===== src/rtl/cube_unit_if.sv =====
// -----------------------------------------------------------------------------
// cube_unit_if -- start/busy handshake bundle for the iterative cube unit.
//
// Signals (W = operand/result width):
//   start   requester -> unit   request, sampled only while busy = 0
//   x_i     requester -> unit   operand, latched on the accepting edge
//   result  unit -> requester   registered cube result
//   ovf     unit -> requester   true x^3 did not fit in W bits
//   busy    unit -> requester   unit is not idle
//   done    unit -> requester   one-cycle completion pulse
//
// Modports: master = requester side, slave = cube unit side.
// -----------------------------------------------------------------------------
interface cube_unit_if #(
  parameter int W = 16
);
  logic         start;
  logic [W-1:0] x_i;
  logic [W-1:0] result;
  logic         ovf;
  logic         busy;
  logic         done;

  modport master (
    output start, x_i,
    input  result, ovf, busy, done
  );

  modport slave (
    input  start, x_i,
    output result, ovf, busy, done
  );
endinterface


===== src/rtl/cube_unit.sv =====
// -----------------------------------------------------------------------------
// cube_unit -- iterative integer cube, result = x^3.
//
// One shift-add multiplier (W x W -> 2W, one multiplier bit per cycle) is used
// twice: first sq = x*x, then cu = sq[W-1:0]*x. There is no combinational
// multiplier; each step is a single 2W-bit add of a shifted multiplicand.
//
// Ports:
//   clk   in   clock, rising edge
//   rst   in   asynchronous active-low reset (0 = reset)
//   bus   slave modport of cube_unit_if (start, x_i, result, ovf, busy, done)
//
// Latency: busy is high for 2W+1 cycles after the accepting edge. With the
// optional macro CUBE_SAT_EN defined, an overflow already visible in the
// square exits early (W+1 cycles) and overflowed results saturate to all
// ones; without it the result is x^3 mod 2^W and ovf is still reported.
// -----------------------------------------------------------------------------
module cube_unit #(
  parameter int W = 16
) (
  input  logic       clk,
  input  logic       rst,
  cube_unit_if.slave bus
);

  localparam int CW = (W > 1) ? $clog2(W) : 1;

  typedef enum logic [1:0] {
    IDLE = 2'd0,
    SQ   = 2'd1,
    CU   = 2'd2,
    FIN  = 2'd3
  } state_t;

  state_t         state_q,  state_d;
  logic [W-1:0]   x_q,      x_d;
  logic [2*W-1:0] acc_q,    acc_d;
  logic [2*W-1:0] mcand_q,  mcand_d;
  logic [CW-1:0]  cnt_q,    cnt_d;
  logic           sq_ovf_q, sq_ovf_d;
  logic [W-1:0]   result_q, result_d;
  logic           ovf_q,    ovf_d;
  logic           done_q,   done_d;

  // One multiplier step: the multiplier is always x, the multiplicand is
  // pre-shifted in mcand_q so only an add is needed here.
  logic [2*W-1:0] acc_step;
  logic           last_iter;

  assign acc_step  = acc_q + (x_q[cnt_q] ? mcand_q : '0);
  assign last_iter = (cnt_q == CW'(W - 1));

  always_ff @(posedge clk or negedge rst) begin
    if (!rst) begin
      state_q  <= IDLE;
      x_q      <= '0;
      acc_q    <= '0;
      mcand_q  <= '0;
      cnt_q    <= '0;
      sq_ovf_q <= 1'b0;
      result_q <= '0;
      ovf_q    <= 1'b0;
      done_q   <= 1'b0;
    end else begin
      state_q  <= state_d;
      x_q      <= x_d;
      acc_q    <= acc_d;
      mcand_q  <= mcand_d;
      cnt_q    <= cnt_d;
      sq_ovf_q <= sq_ovf_d;
      result_q <= result_d;
      ovf_q    <= ovf_d;
      done_q   <= done_d;
    end
  end

  always_comb begin
    state_d  = state_q;
    x_d      = x_q;
    acc_d    = acc_q;
    mcand_d  = mcand_q;
    cnt_d    = cnt_q;
    sq_ovf_d = sq_ovf_q;
    result_d = result_q;
    ovf_d    = ovf_q;
    done_d   = 1'b0;

    unique case (state_q)
      IDLE: begin
        if (bus.start) begin
          x_d      = bus.x_i;
          acc_d    = '0;
          mcand_d  = {{W{1'b0}}, bus.x_i};
          cnt_d    = '0;
          sq_ovf_d = 1'b0;
          state_d  = SQ;
        end
      end

      SQ: begin
        acc_d   = acc_step;
        mcand_d = mcand_q << 1;
        cnt_d   = cnt_q + CW'(1);
        if (last_iter) begin
          // Square complete: restart the multiplier on sq[W-1:0] * x.
          // Only the low half matters for the cube modulo 2^W; a non-zero
          // high half already proves x^3 >= 2^W.
          cnt_d    = '0;
          sq_ovf_d = |acc_step[2*W-1:W];
          acc_d    = '0;
          mcand_d  = {{W{1'b0}}, acc_step[W-1:0]};
          state_d  = CU;
`ifdef CUBE_SAT_EN
          if (|acc_step[2*W-1:W]) begin
            state_d = FIN;
          end
`endif
        end
      end

      CU: begin
        acc_d   = acc_step;
        mcand_d = mcand_q << 1;
        cnt_d   = cnt_q + CW'(1);
        if (last_iter) begin
          cnt_d   = '0;
          state_d = FIN;
        end
      end

      FIN: begin
        // On the early-exit path acc_q is cleared, but sq_ovf_q carries
        // the overflow, so ovf is still correct.
        ovf_d = sq_ovf_q | (|acc_q[2*W-1:W]);
`ifdef CUBE_SAT_EN
        result_d = ovf_d ? {W{1'b1}} : acc_q[W-1:0];
`else
        result_d = acc_q[W-1:0];
`endif
        done_d  = 1'b1;
        state_d = IDLE;
      end

      default: state_d = IDLE;
    endcase
  end

  assign bus.result = result_q;
  assign bus.ovf    = ovf_q;
  assign bus.busy   = (state_q != IDLE);
  assign bus.done   = done_q;

endmodule


===== src/flat_wrapper.sv =====
// flat-port wrapper written by rule: the top's interface ports become plain ports
module cube_unit_flat 
#(
  parameter int W = 16
)
  (clk, rst, bus_start, bus_x_i, bus_result, bus_ovf, bus_busy, bus_done);
  cube_unit_if #(.W(W)) bus_i ();
  input  logic clk;
  input  logic rst;
  input wire logic [$bits(bus_i.start)-1:0] bus_start;
  input wire logic [$bits(bus_i.x_i)-1:0] bus_x_i;
  output wire logic [$bits(bus_i.result)-1:0] bus_result;
  output wire logic [$bits(bus_i.ovf)-1:0] bus_ovf;
  output wire logic [$bits(bus_i.busy)-1:0] bus_busy;
  output wire logic [$bits(bus_i.done)-1:0] bus_done;
  assign bus_i.start = bus_start;
  assign bus_i.x_i = bus_x_i;
  assign bus_result = bus_i.result;
  assign bus_ovf = bus_i.ovf;
  assign bus_busy = bus_i.busy;
  assign bus_done = bus_i.done;
  cube_unit #(.W(W)) u_core (.clk(clk), .rst(rst), .bus(bus_i));
endmodule

===== config.mk =====
export PLATFORM = asap7
export DESIGN_NAME = cube_unit_flat
export DESIGN_NICKNAME = d
export VERILOG_FILES = /design/src/rtl/cube_unit_if.sv /design/src/rtl/cube_unit.sv /design/src/flat_wrapper.sv
export SDC_FILE = /design/constraint.sdc
export NUM_CORES = 1
export LEC_CHECK = 0
export BUFFER_PORTS_ARGS = -buffer_cell BUFx2_ASAP7_75t_R
export CAP_MARGIN = 10
export CORE_ASPECT_RATIO = 1.75
export CORE_MARGIN = 1.5
export CORE_UTILIZATION = 35
export CORNER = TC
export DETAILED_ROUTE_END_ITERATION = 16
export PLACE_DENSITY = 0.61
export SETUP_SLACK_MARGIN = 30.0
export SLEW_MARGIN = 15
export SYNTH_ARGS = -nofsm -noshare
export SYNTH_HDL_FRONTEND = slang
export SYNTH_SLANG_ARGS = --single-unit

===== constraint.sdc =====
# times in ps, capacitances in fF
create_clock -name clk -period 1992 [get_ports clk]
set_clock_uncertainty 20 [all_clocks]
set_input_delay 398.4 -clock clk [delete_from_list [all_inputs] [get_ports clk]]
set_output_delay 398.4 -clock clk [all_outputs]
set_load 1 [all_outputs]

==> results_dict.tcl, run 1 <==
set metrics [dict create \
    max_slew_margin_pct 31.5 \
    n_antenna_cell 0 \
    cts_buffer_depth 2 \
    cp_slowest_cell "DFFASRHQNx1" \
    grt_max_degree 75 \
    endpoint_kind "flop" \
    clock_latency_ps 62 \
    coreArea_um2 378 \
    fin_util_pct 38.1 \
    async_flop_share_pct 100 \
    yosysTopAreaCell "DFFASRHQNx1" \
    nets 1115 \
    synth_top_area_share_pct 29.7 \
    antenna_left 0 \
    drt-m2-wl_mm 1.04 \
    fill_cells 1896 \
    drc_errors 0 \
    hp-class "flop to flop" \
    path_cells "INVx2, AO21x1, AOI221x1, AO22x2, BUFx3, OA211x2, AO221x1, AO21x1, OA211x2, OR3x1, AO221x1, OR5x1, OR5x1, OA31x2" \
    portBuffers 37 \
    syn-instance-count 1024 \
    cts_resized 0 \
    ys_seq_area_share_pct 29.7 \
    wire_per_inst_um 2.69 \
    tightest_slew_ps 219 \
    final_cell_mix "105 x DFFASRHQNx1, 105 x TIEHIx1, 97 x INVx1" \
    cap_viol_max_count 0 \
    layout_min_cycle_time_ps 740 \
    place.detailed.hpwl_mm 2.68 \
    via_count 9964 \
    drive_gt1_share_pct 33.1 \
    wl_m3_mm 2.13 \
    arrival_ps 777 \
    critPathMaxFanout 41 \
    max_clock_freq_mhz 1350 \
    postCtsHoldBufs 0 \
    die_h_um 28.9 \
    critPathLaunchType "flop" \
    path_clk_slew_ps 22 \
    fin_tns_setup_ps 0 \
    clockRootBuffer "BUFx8" \
    gp_congestion 0.583 \
    post-route-period-util_pct 37.2 \
    cts_buffers 9 \
    crit_path_max_incr_delay_ps 94 \
    syn_avg_cell_area_um2 0.131 \
    grt_pass1_wl_mm 5.09 \
    chipWidth_um 17.8 \
    gr-total-overflow 0 \
    die-area_um2 515 \
    synth_warnings 1 \
    required_ps 2029 \
    start_util_pct 35.5 \
    ys_top_cells_by_area "DFFASRHQNx1 30%, XNOR2x2 6.8%, AO21x1 5.0%, BUFx2 4.3%, AOI21x1 3.8%" \
    htree_num_levels 3 \
    totalWireLength_mm 3.47 \
    cts_tree "built" \
    synth_cell_type_count 45 \
    rsz0062_at_grt "false" \
    synth_flop_cell "DFFASRHQNx1" \
    grt_pass1_vias 8979 \
    report.final.hold_viol_count 0 \
    m4WireLength_um 177 \
    slew_violations 0 \
    ys_seq_elements 105 \
    crit_family "compound AO/OA/AOI/OAI gates" \
    drt_iter0_drc 178 \
    worstSetupPathType "flop to flop" \
    pin_count 38 \
    postCtsSetupBuffers 0 \
    avgViaCountPerCell 7.72 \
    rows 95 \
    path_buf_inv 2 \
    grt.total_usage_pct 7.97 \
    status "completed" \
    clock-sinks 105 \
    area_delta_synth_final_pct 7.44 \
    setup-violations-final 0 \
    netlist_area_um2 134 \
    first_pass_iters 4 \
]
through the flow:
stage	setup WS (ps)	hold WS, ps	std cells	instance area (um^2)
3_5_place_dp	1263	37.6	1274	141
5_1_grt	1239	39.3	1290	144
2_1_floorplan	1237	34.8	1128	139
6_report	1252	36.7	1290	144
4_1_cts	1260	37.0	1290	144
3_3_place_gp	1270	37.1	1274	141
final timing paths:
kind / startpoint / endpoint / slack, ps / depth (start not counted)
worst max-delay path: u_core.cnt_q[0] / u_core.sq_ovf_q / 1252 / 14
worst min-delay path: u_core.x_q[6] / u_core.x_q[6] / 37 / 1
worst max register to register: u_core.cnt_q[0] / u_core.sq_ovf_q / 1252 / 14
worst min register to register: u_core.x_q[6] / u_core.x_q[6] / 37 / 1
max in group asynchronous: rst / u_core.acc_q[7] / 1460 / 2
min in group asynchronous: rst / u_core.bus.ovf / 330 / 1
sequential cells by signal, summed over array words and instances, names as in the netlist:
signal,flops
u_core.bus.done,1
u_core.x_q,16
u_core.cnt_q,4
u_core.state_q,2
u_core.bus.ovf,1
u_core.sq_ovf_q,1
u_core.mcand_q,32
u_core.acc_q,32
u_core.bus.result,16
synthesized netlist by cell type (all sizes together) (17+ instances only):
cell type	count
AND2	53
OR2	46
OA21	45
AO32	24
AO21	77
DFFASRHQN	105
OR3	41
AND3	21
OA211	18
NAND2	57
MAJ	31
XNOR2	59
INV	98
AOI21	44
OAI21	17
OAI22	27
BUF	88
NOR2	42
metal layers:
layer  track usage (%)  vias to the layer above  part of all wire [%]
M1                   -                     3656                     -
M2                13.5                     5779                    30
M3                20.6                      461                    61
M4                1.20                       68                   5.1
M5                2.51                        0                   3.6
M6                   0                        0                     0
M7                   0                        -                     0
kinds of logic after synthesis:
logic type / share of synthesized area, %
fa+ha+maj: 3.18
simple gates: 20.9
other cells: 0.0326
xor+xnor: 8.39
buf+inv: 8.23
compound gates: 29.6
flops: 29.7
final cells by class:
class | instances | area (um^2) | share of cell area [%]
multi-input combinational | 732 | 83.3 | 57.8
clock inverter | 7 | 1.69 | 1.17
sequential | 105 | 39.8 | 27.6
timing repair buffer | 44 | 3.38 | 2.35
tap | 190 | 5.54 | 3.84
inverter | 98 | 4.30 | 2.98
tie | 105 | 4.59 | 3.18
clock buffer | 9 | 1.57 | 1.09
Power of run 1 is left out: the tool's default activity adds up to more than one toggle a clock period on the data nets, which glitch-free logic cannot reach.
==> run 2: changes to the inputs <==
--- a/config.mk
+++ b/config.mk
@@ -12,7 +12,7 @@
 export CORE_UTILIZATION = 35
 export CORNER = TC
 export DETAILED_ROUTE_END_ITERATION = 16
-export PLACE_DENSITY = 0.61
+export PLACE_DENSITY = 0.63
 export SETUP_SLACK_MARGIN = 30.0
 export SLEW_MARGIN = 15
 export SYNTH_ARGS = -nofsm -noshare
==> constraint.sdc (replaced) <==
# times in ps, capacitances in fF
create_clock -name clk -period 680 [get_ports clk]
set_clock_uncertainty 20 [all_clocks]
set_input_delay 136 -clock clk [delete_from_list [all_inputs] [get_ports clk]]
set_output_delay 136 -clock clk [all_outputs]
set_load 1 [all_outputs]
==> run 2 against run 1 <==
Sequential cell count unchanged. Non-clock buffer count increased by 11. Highest routed layer unchanged. Global-route usage about the same. Largest cell class unchanged. Cell count increased by 0.85%. Die area unchanged. Count of clock-buffer cells in the layout increased by 1. Utilization increased by 0.23 points. Register-to-register slack got worse by 1200 ps.
==> results_dict.tcl, run 2 (synthesis results as in run 1) <==
set metrics [dict create \
    portBuffers 37 \
    fill_cells 1878 \
    cap_viol_max_count 0 \
    max_clock_freq_mhz 1540 \
    arrival_ps 685 \
    tightest_slew_ps 228 \
    final_cell_mix "105 x DFFASRHQNx1, 105 x TIEHIx1, 96 x INVx1" \
    coreArea_um2 378 \
    antenna_left 0 \
    final_area_um2 145 \
    die_h_um 28.9 \
    worstSetupPathType "flop to flop" \
    cts_tree "built" \
    status "completed" \
    rows 95 \
    max_slew_margin_pct 28.7 \
    die-area_um2 515 \
    grt.total_usage_pct 7.97 \
    drive_gt1_share_pct 34.0 \
    fin_tns_setup_ps 0 \
    critPathMaxFanout 55 \
    r2r_start "u_core.cnt_q[0]" \
    totalWireLength_mm 3.45 \
    report.final.hold_viol_count 0 \
    pin_count 38 \
    htree_num_levels 3 \
    worst_slack_ps 28.6 \
    hp-class "flop to flop" \
    post-route-period-util_pct 95.8 \
    clock_latency_ps 59 \
    endpoint_kind "flop" \
    setup-violations-final 0 \
    path_cells "BUFx3, AND2x2, AO21x1, AOI221x1, AOI22x1, BUFx10, OR4x1, OA211x2, OR3x1, OA211x2, OA21x2, XNOR2x1, OR5x1, OR5x1, OA31x2" \
    grt_pass1_wl_mm 5.11 \
    chipWidth_um 17.8 \
    path_clk_slew_ps 21 \
    grt_max_degree 59 \
    area_delta_synth_final_pct 8.08 \
    cts_resized 0 \
    critPathLaunchType "flop" \
    n_antenna_cell 0 \
    via_count 10000 \
    first_pass_iters 3 \
    drt_iter0_drc 262 \
    place_area_um2 142 \
    clockRootBuffer "BUFx8" \
    cp-startpoint "u_core.cnt_q[0]" \
    holdWs_ps 36.3 \
    nets 1126 \
    place_ws_ps 47.8 \
    drc_errors 0 \
    cts_buffer_depth 2 \
    clock-sinks 105 \
    wire_per_inst_um 2.65 \
    avgViaCountPerCell 7.71 \
    start_util_pct 35.5 \
    min-delay-start "u_core.x_q[6]" \
    cp_slowest_cell "DFFASRHQNx1" \
    layout_min_cycle_time_ps 651 \
    place.detailed.hpwl_mm 2.72 \
    gp_congestion 0.597 \
    crit_path_max_incr_delay_ps 67 \
    rsz0062_at_grt "false" \
    grt_pass1_vias 9028 \
    slew_violations 0 \
    gr-total-overflow 0 \
    cts_buffers 9 \
    reg.largest.list "u_core.acc_q: 32 flops, u_core.mcand_q: 32 flops" \
    required_ps 714 \
]
run 2: worst max-delay path, delay by kind of cell (launching register included):
family	cells	cell delay [ps]
compound gates	7	228
xor+xnor	1	25
buf+inv	2	70
flops	1	67
simple gates	5	191
run 2: final timing paths:
| path | end | slack, ps | cells after the start |
|---|---|---|---|
| worst max-delay path | u_core.sq_ovf_q | 29 | 15 |
| worst min-delay path | u_core.x_q[6] | 36 | 1 |
| worst max register to register | u_core.sq_ovf_q | 29 | 15 |
| worst min register to register | u_core.x_q[6] | 36 | 1 |
| max in group asynchronous | u_core.acc_q[21] | 447 | 2 |
| min in group asynchronous | u_core.bus.result[1] | 69 | 1 |
run 2: metrics by stage:
step / cells / utilization, %
CTS: 1299 / 38.3
global route: 1301 / 38.4
floorplan: 1128 / -
detailed placement: 1283 / 37.6
finish: 1301 / 38.4
global placement: 1281 / 37.5
run 2: area by class of cell:
class                           count  area (um^2)  area share (%)
Clock buffer                       10         1.78            1.23
Clock inverter                      6        0.787           0.543
Inverter                           98         4.32            2.97
Multi-Input combinational cell    732         83.6            57.6
Sequential cell                   105         39.8            27.4
Tap cell                          190         5.54            3.82
Tie cell                          105         4.59            3.17
Timing Repair Buffer               55         4.69            3.24
run 2: metal layers:
| metal | GRT usage, % | wire (um) |
|---|---|---|
| M2 | 13.2 | 992 |
| M3 | 20.5 | 2120 |
| M4 | 1.03 | 163 |
| M5 | 3.26 | 179 |
| M6 | 0 | 0 |
| M7 | 0 | 0 |
run 2: timing repair:
item | in CTS | in global routing
setup buffers | 0 | 2
hold buffers | 0 | 0
setup endpoints to repair | 0 | 1
Power of run 2 is left out for the same reason.
==> run 3: changes to the inputs <==
--- a/config.mk
+++ b/config.mk
@@ -5,14 +5,14 @@
 export SDC_FILE = /design/constraint.sdc
 export NUM_CORES = 1
 export LEC_CHECK = 0
-export BUFFER_PORTS_ARGS = -buffer_cell BUFx2_ASAP7_75t_R
 export CAP_MARGIN = 10
 export CORE_ASPECT_RATIO = 1.75
-export CORE_MARGIN = 1.5
 export CORE_UTILIZATION = 35
 export CORNER = TC
 export DETAILED_ROUTE_END_ITERATION = 16
-export PLACE_DENSITY = 0.63
+export DONT_BUFFER_PORTS = 1
+export PLACE_DENSITY = 0.62
+export RECOVER_POWER = 100
 export SETUP_SLACK_MARGIN = 30.0
 export SLEW_MARGIN = 15
 export SYNTH_ARGS = -nofsm -noshare
==> run 3 against run 2 <==
Cell count shrank 2.6%. Global-route usage grew 0.99 points. First-iteration DRC count grew 17%. Setup slack gained 5.3 ps. Register-to-register slack gained 5 ps. Maximum frequency grew 0.82%. Hold slack lost 6.0 ps. Highest routed layer unchanged.
==> results_dict.tcl, run 3 (synthesis results as in run 1) <==
set metrics [dict create \
    status "completed" \
    wire_per_inst_um 2.77 \
    clock-sinks 105 \
    setup-violations-final 0 \
    reg.largest.list "u_core.acc_q: 32 flops, u_core.mcand_q: 32 flops" \
    chipWidth_um 16.8 \
    grt.total_usage_pct 8.97 \
    tightest_slew_ps 225 \
    post-route-period-util_pct 95.0 \
    final_cell_mix "105 x DFFASRHQNx1, 105 x TIEHIx1, 96 x INVx1" \
    area_delta_synth_final_pct 6.03 \
    gr-total-overflow 0 \
    cap_viol_max_count 0 \
    endpoint_kind "flop" \
    grt_pass1_vias 9048 \
    n_antenna_cell 0 \
    first_pass_iters 4 \
    max_clock_freq_mhz 1550 \
    slew_violations 0 \
    clock_latency_ps 63 \
    layout_min_cycle_time_ps 646 \
    antenna_left 0 \
    path_cells "BUFx2, INVx3, AO21x1, AOI221x1, AO22x1, BUFx10, OA211x2, AO221x1, AO21x1, OA211x2, OR3x1, AO221x1, OR5x1, OR5x1, OA31x2" \
    fin_tns_setup_ps 0 \
    grt_max_degree 106 \
    cts_buffers 9 \
    drt_iter0_drc 306 \
    avgViaCountPerCell 7.83 \
    pin_count 38 \
    totalWireLength_mm 3.51 \
    cp_slowest_cell "DFFASRHQNx1" \
    coreArea_um2 378 \
    path_clk_slew_ps 22 \
    hp-class "input pin to async pin" \
    nets 1092 \
    critPathMaxFanout 35 \
    worstSetupPathType "flop to flop" \
    gp_congestion 0.611 \
    portBuffers 0 \
    cts_tree "built" \
    clockRootBuffer "BUFx8" \
    start_util_pct 35.5 \
    drc_errors 0 \
    arrival_ps 682 \
    die-area_um2 469 \
    rows 95 \
    crit_path_max_incr_delay_ps 69 \
    place.detailed.hpwl_mm 2.75 \
    cts_buffer_depth 2 \
    die_h_um 27.9 \
    via_count 9921 \
    postCtsHoldBufs 0 \
    max_slew_margin_pct 29.8 \
    rsz0062_at_grt "false" \
    required_ps 716 \
    critPathLaunchType "flop" \
    htree_num_levels 3 \
    report.final.hold_viol_count 0 \
    grt_pass1_wl_mm 5.13 \
    drive_gt1_share_pct 31.8 \
]
run 3: path summary, 6_finish.rpt:
kind | from | endpoint | slack [ps] | depth (start not counted)
min in group clk | u_core.x_q[6] | u_core.x_q[6] | 36 | 1
worst min-delay path | rst | u_core.acc_q[9] | 30 | 0
max in group asynchronous | rst | u_core.mcand_q[15] | 543 | 0
worst max-delay path | u_core.cnt_q[0] | u_core.sq_ovf_q | 34 | 15
worst min register to register | u_core.x_q[6] | u_core.x_q[6] | 36 | 1
worst max register to register | u_core.cnt_q[0] | u_core.sq_ovf_q | 34 | 15
run 3: cell type report:
cell class / count / area [um^2]
Multi-Input combinational cell: 732 / 83.4
Tap cell: 190 / 5.54
Fill cell: 1868 / 236
Tie cell: 105 / 4.59
Timing Repair Buffer: 21 / 2.14
Inverter: 98 / 4.33
Sequential cell: 105 / 39.8
Clock buffer: 10 / 1.65
Clock inverter: 6 / 0.889
run 3: layer usage:
layer  track usage, %  share of wire, %  wire (um)  vias to the layer above
M1                  -                 -          -                     3609
M7                  0                 0          0                        -
M6                  0                 0          0                        0
M4               1.17               4.8        170                      104
M3               23.3                62       2180                      476
M5               3.53               5.2        181                        0
M2               14.5                28        980                     5732
run 3: critical path, delay by kind of cell, from the launching register on:
| kind | cells | cell delay, ps |
|---|---|---|
| buffers and inverters | 3 | 88 |
| and+or+nand+nor | 3 | 121 |
| DFF | 1 | 69 |
| AOI/OAI and AO/OA | 9 | 332 |
run 3: timing repair:
action                                  4_1_cts  5_1_grt
setup buffers                                 2        2
gates resized for setup                       0        1
endpoints found under the setup margin        1        1
run 3: through the flow:
step           hold slack (ps)  cells  util, %  cell area (um^2)  setup WS [ps]
6_report                  30.2   1267     37.6               142           33.9
5_1_grt                   25.3   1267     37.6               142           20.6
4_1_cts                   29.0   1265     37.7               142           51.0
3_5_place_dp              37.5   1247     36.9               140           21.2
3_3_place_gp              37.2   1245     36.9               139           32.7
2_1_floorplan             34.8   1128        -               140           1.80
Power of run 3 is left out for the same reason.
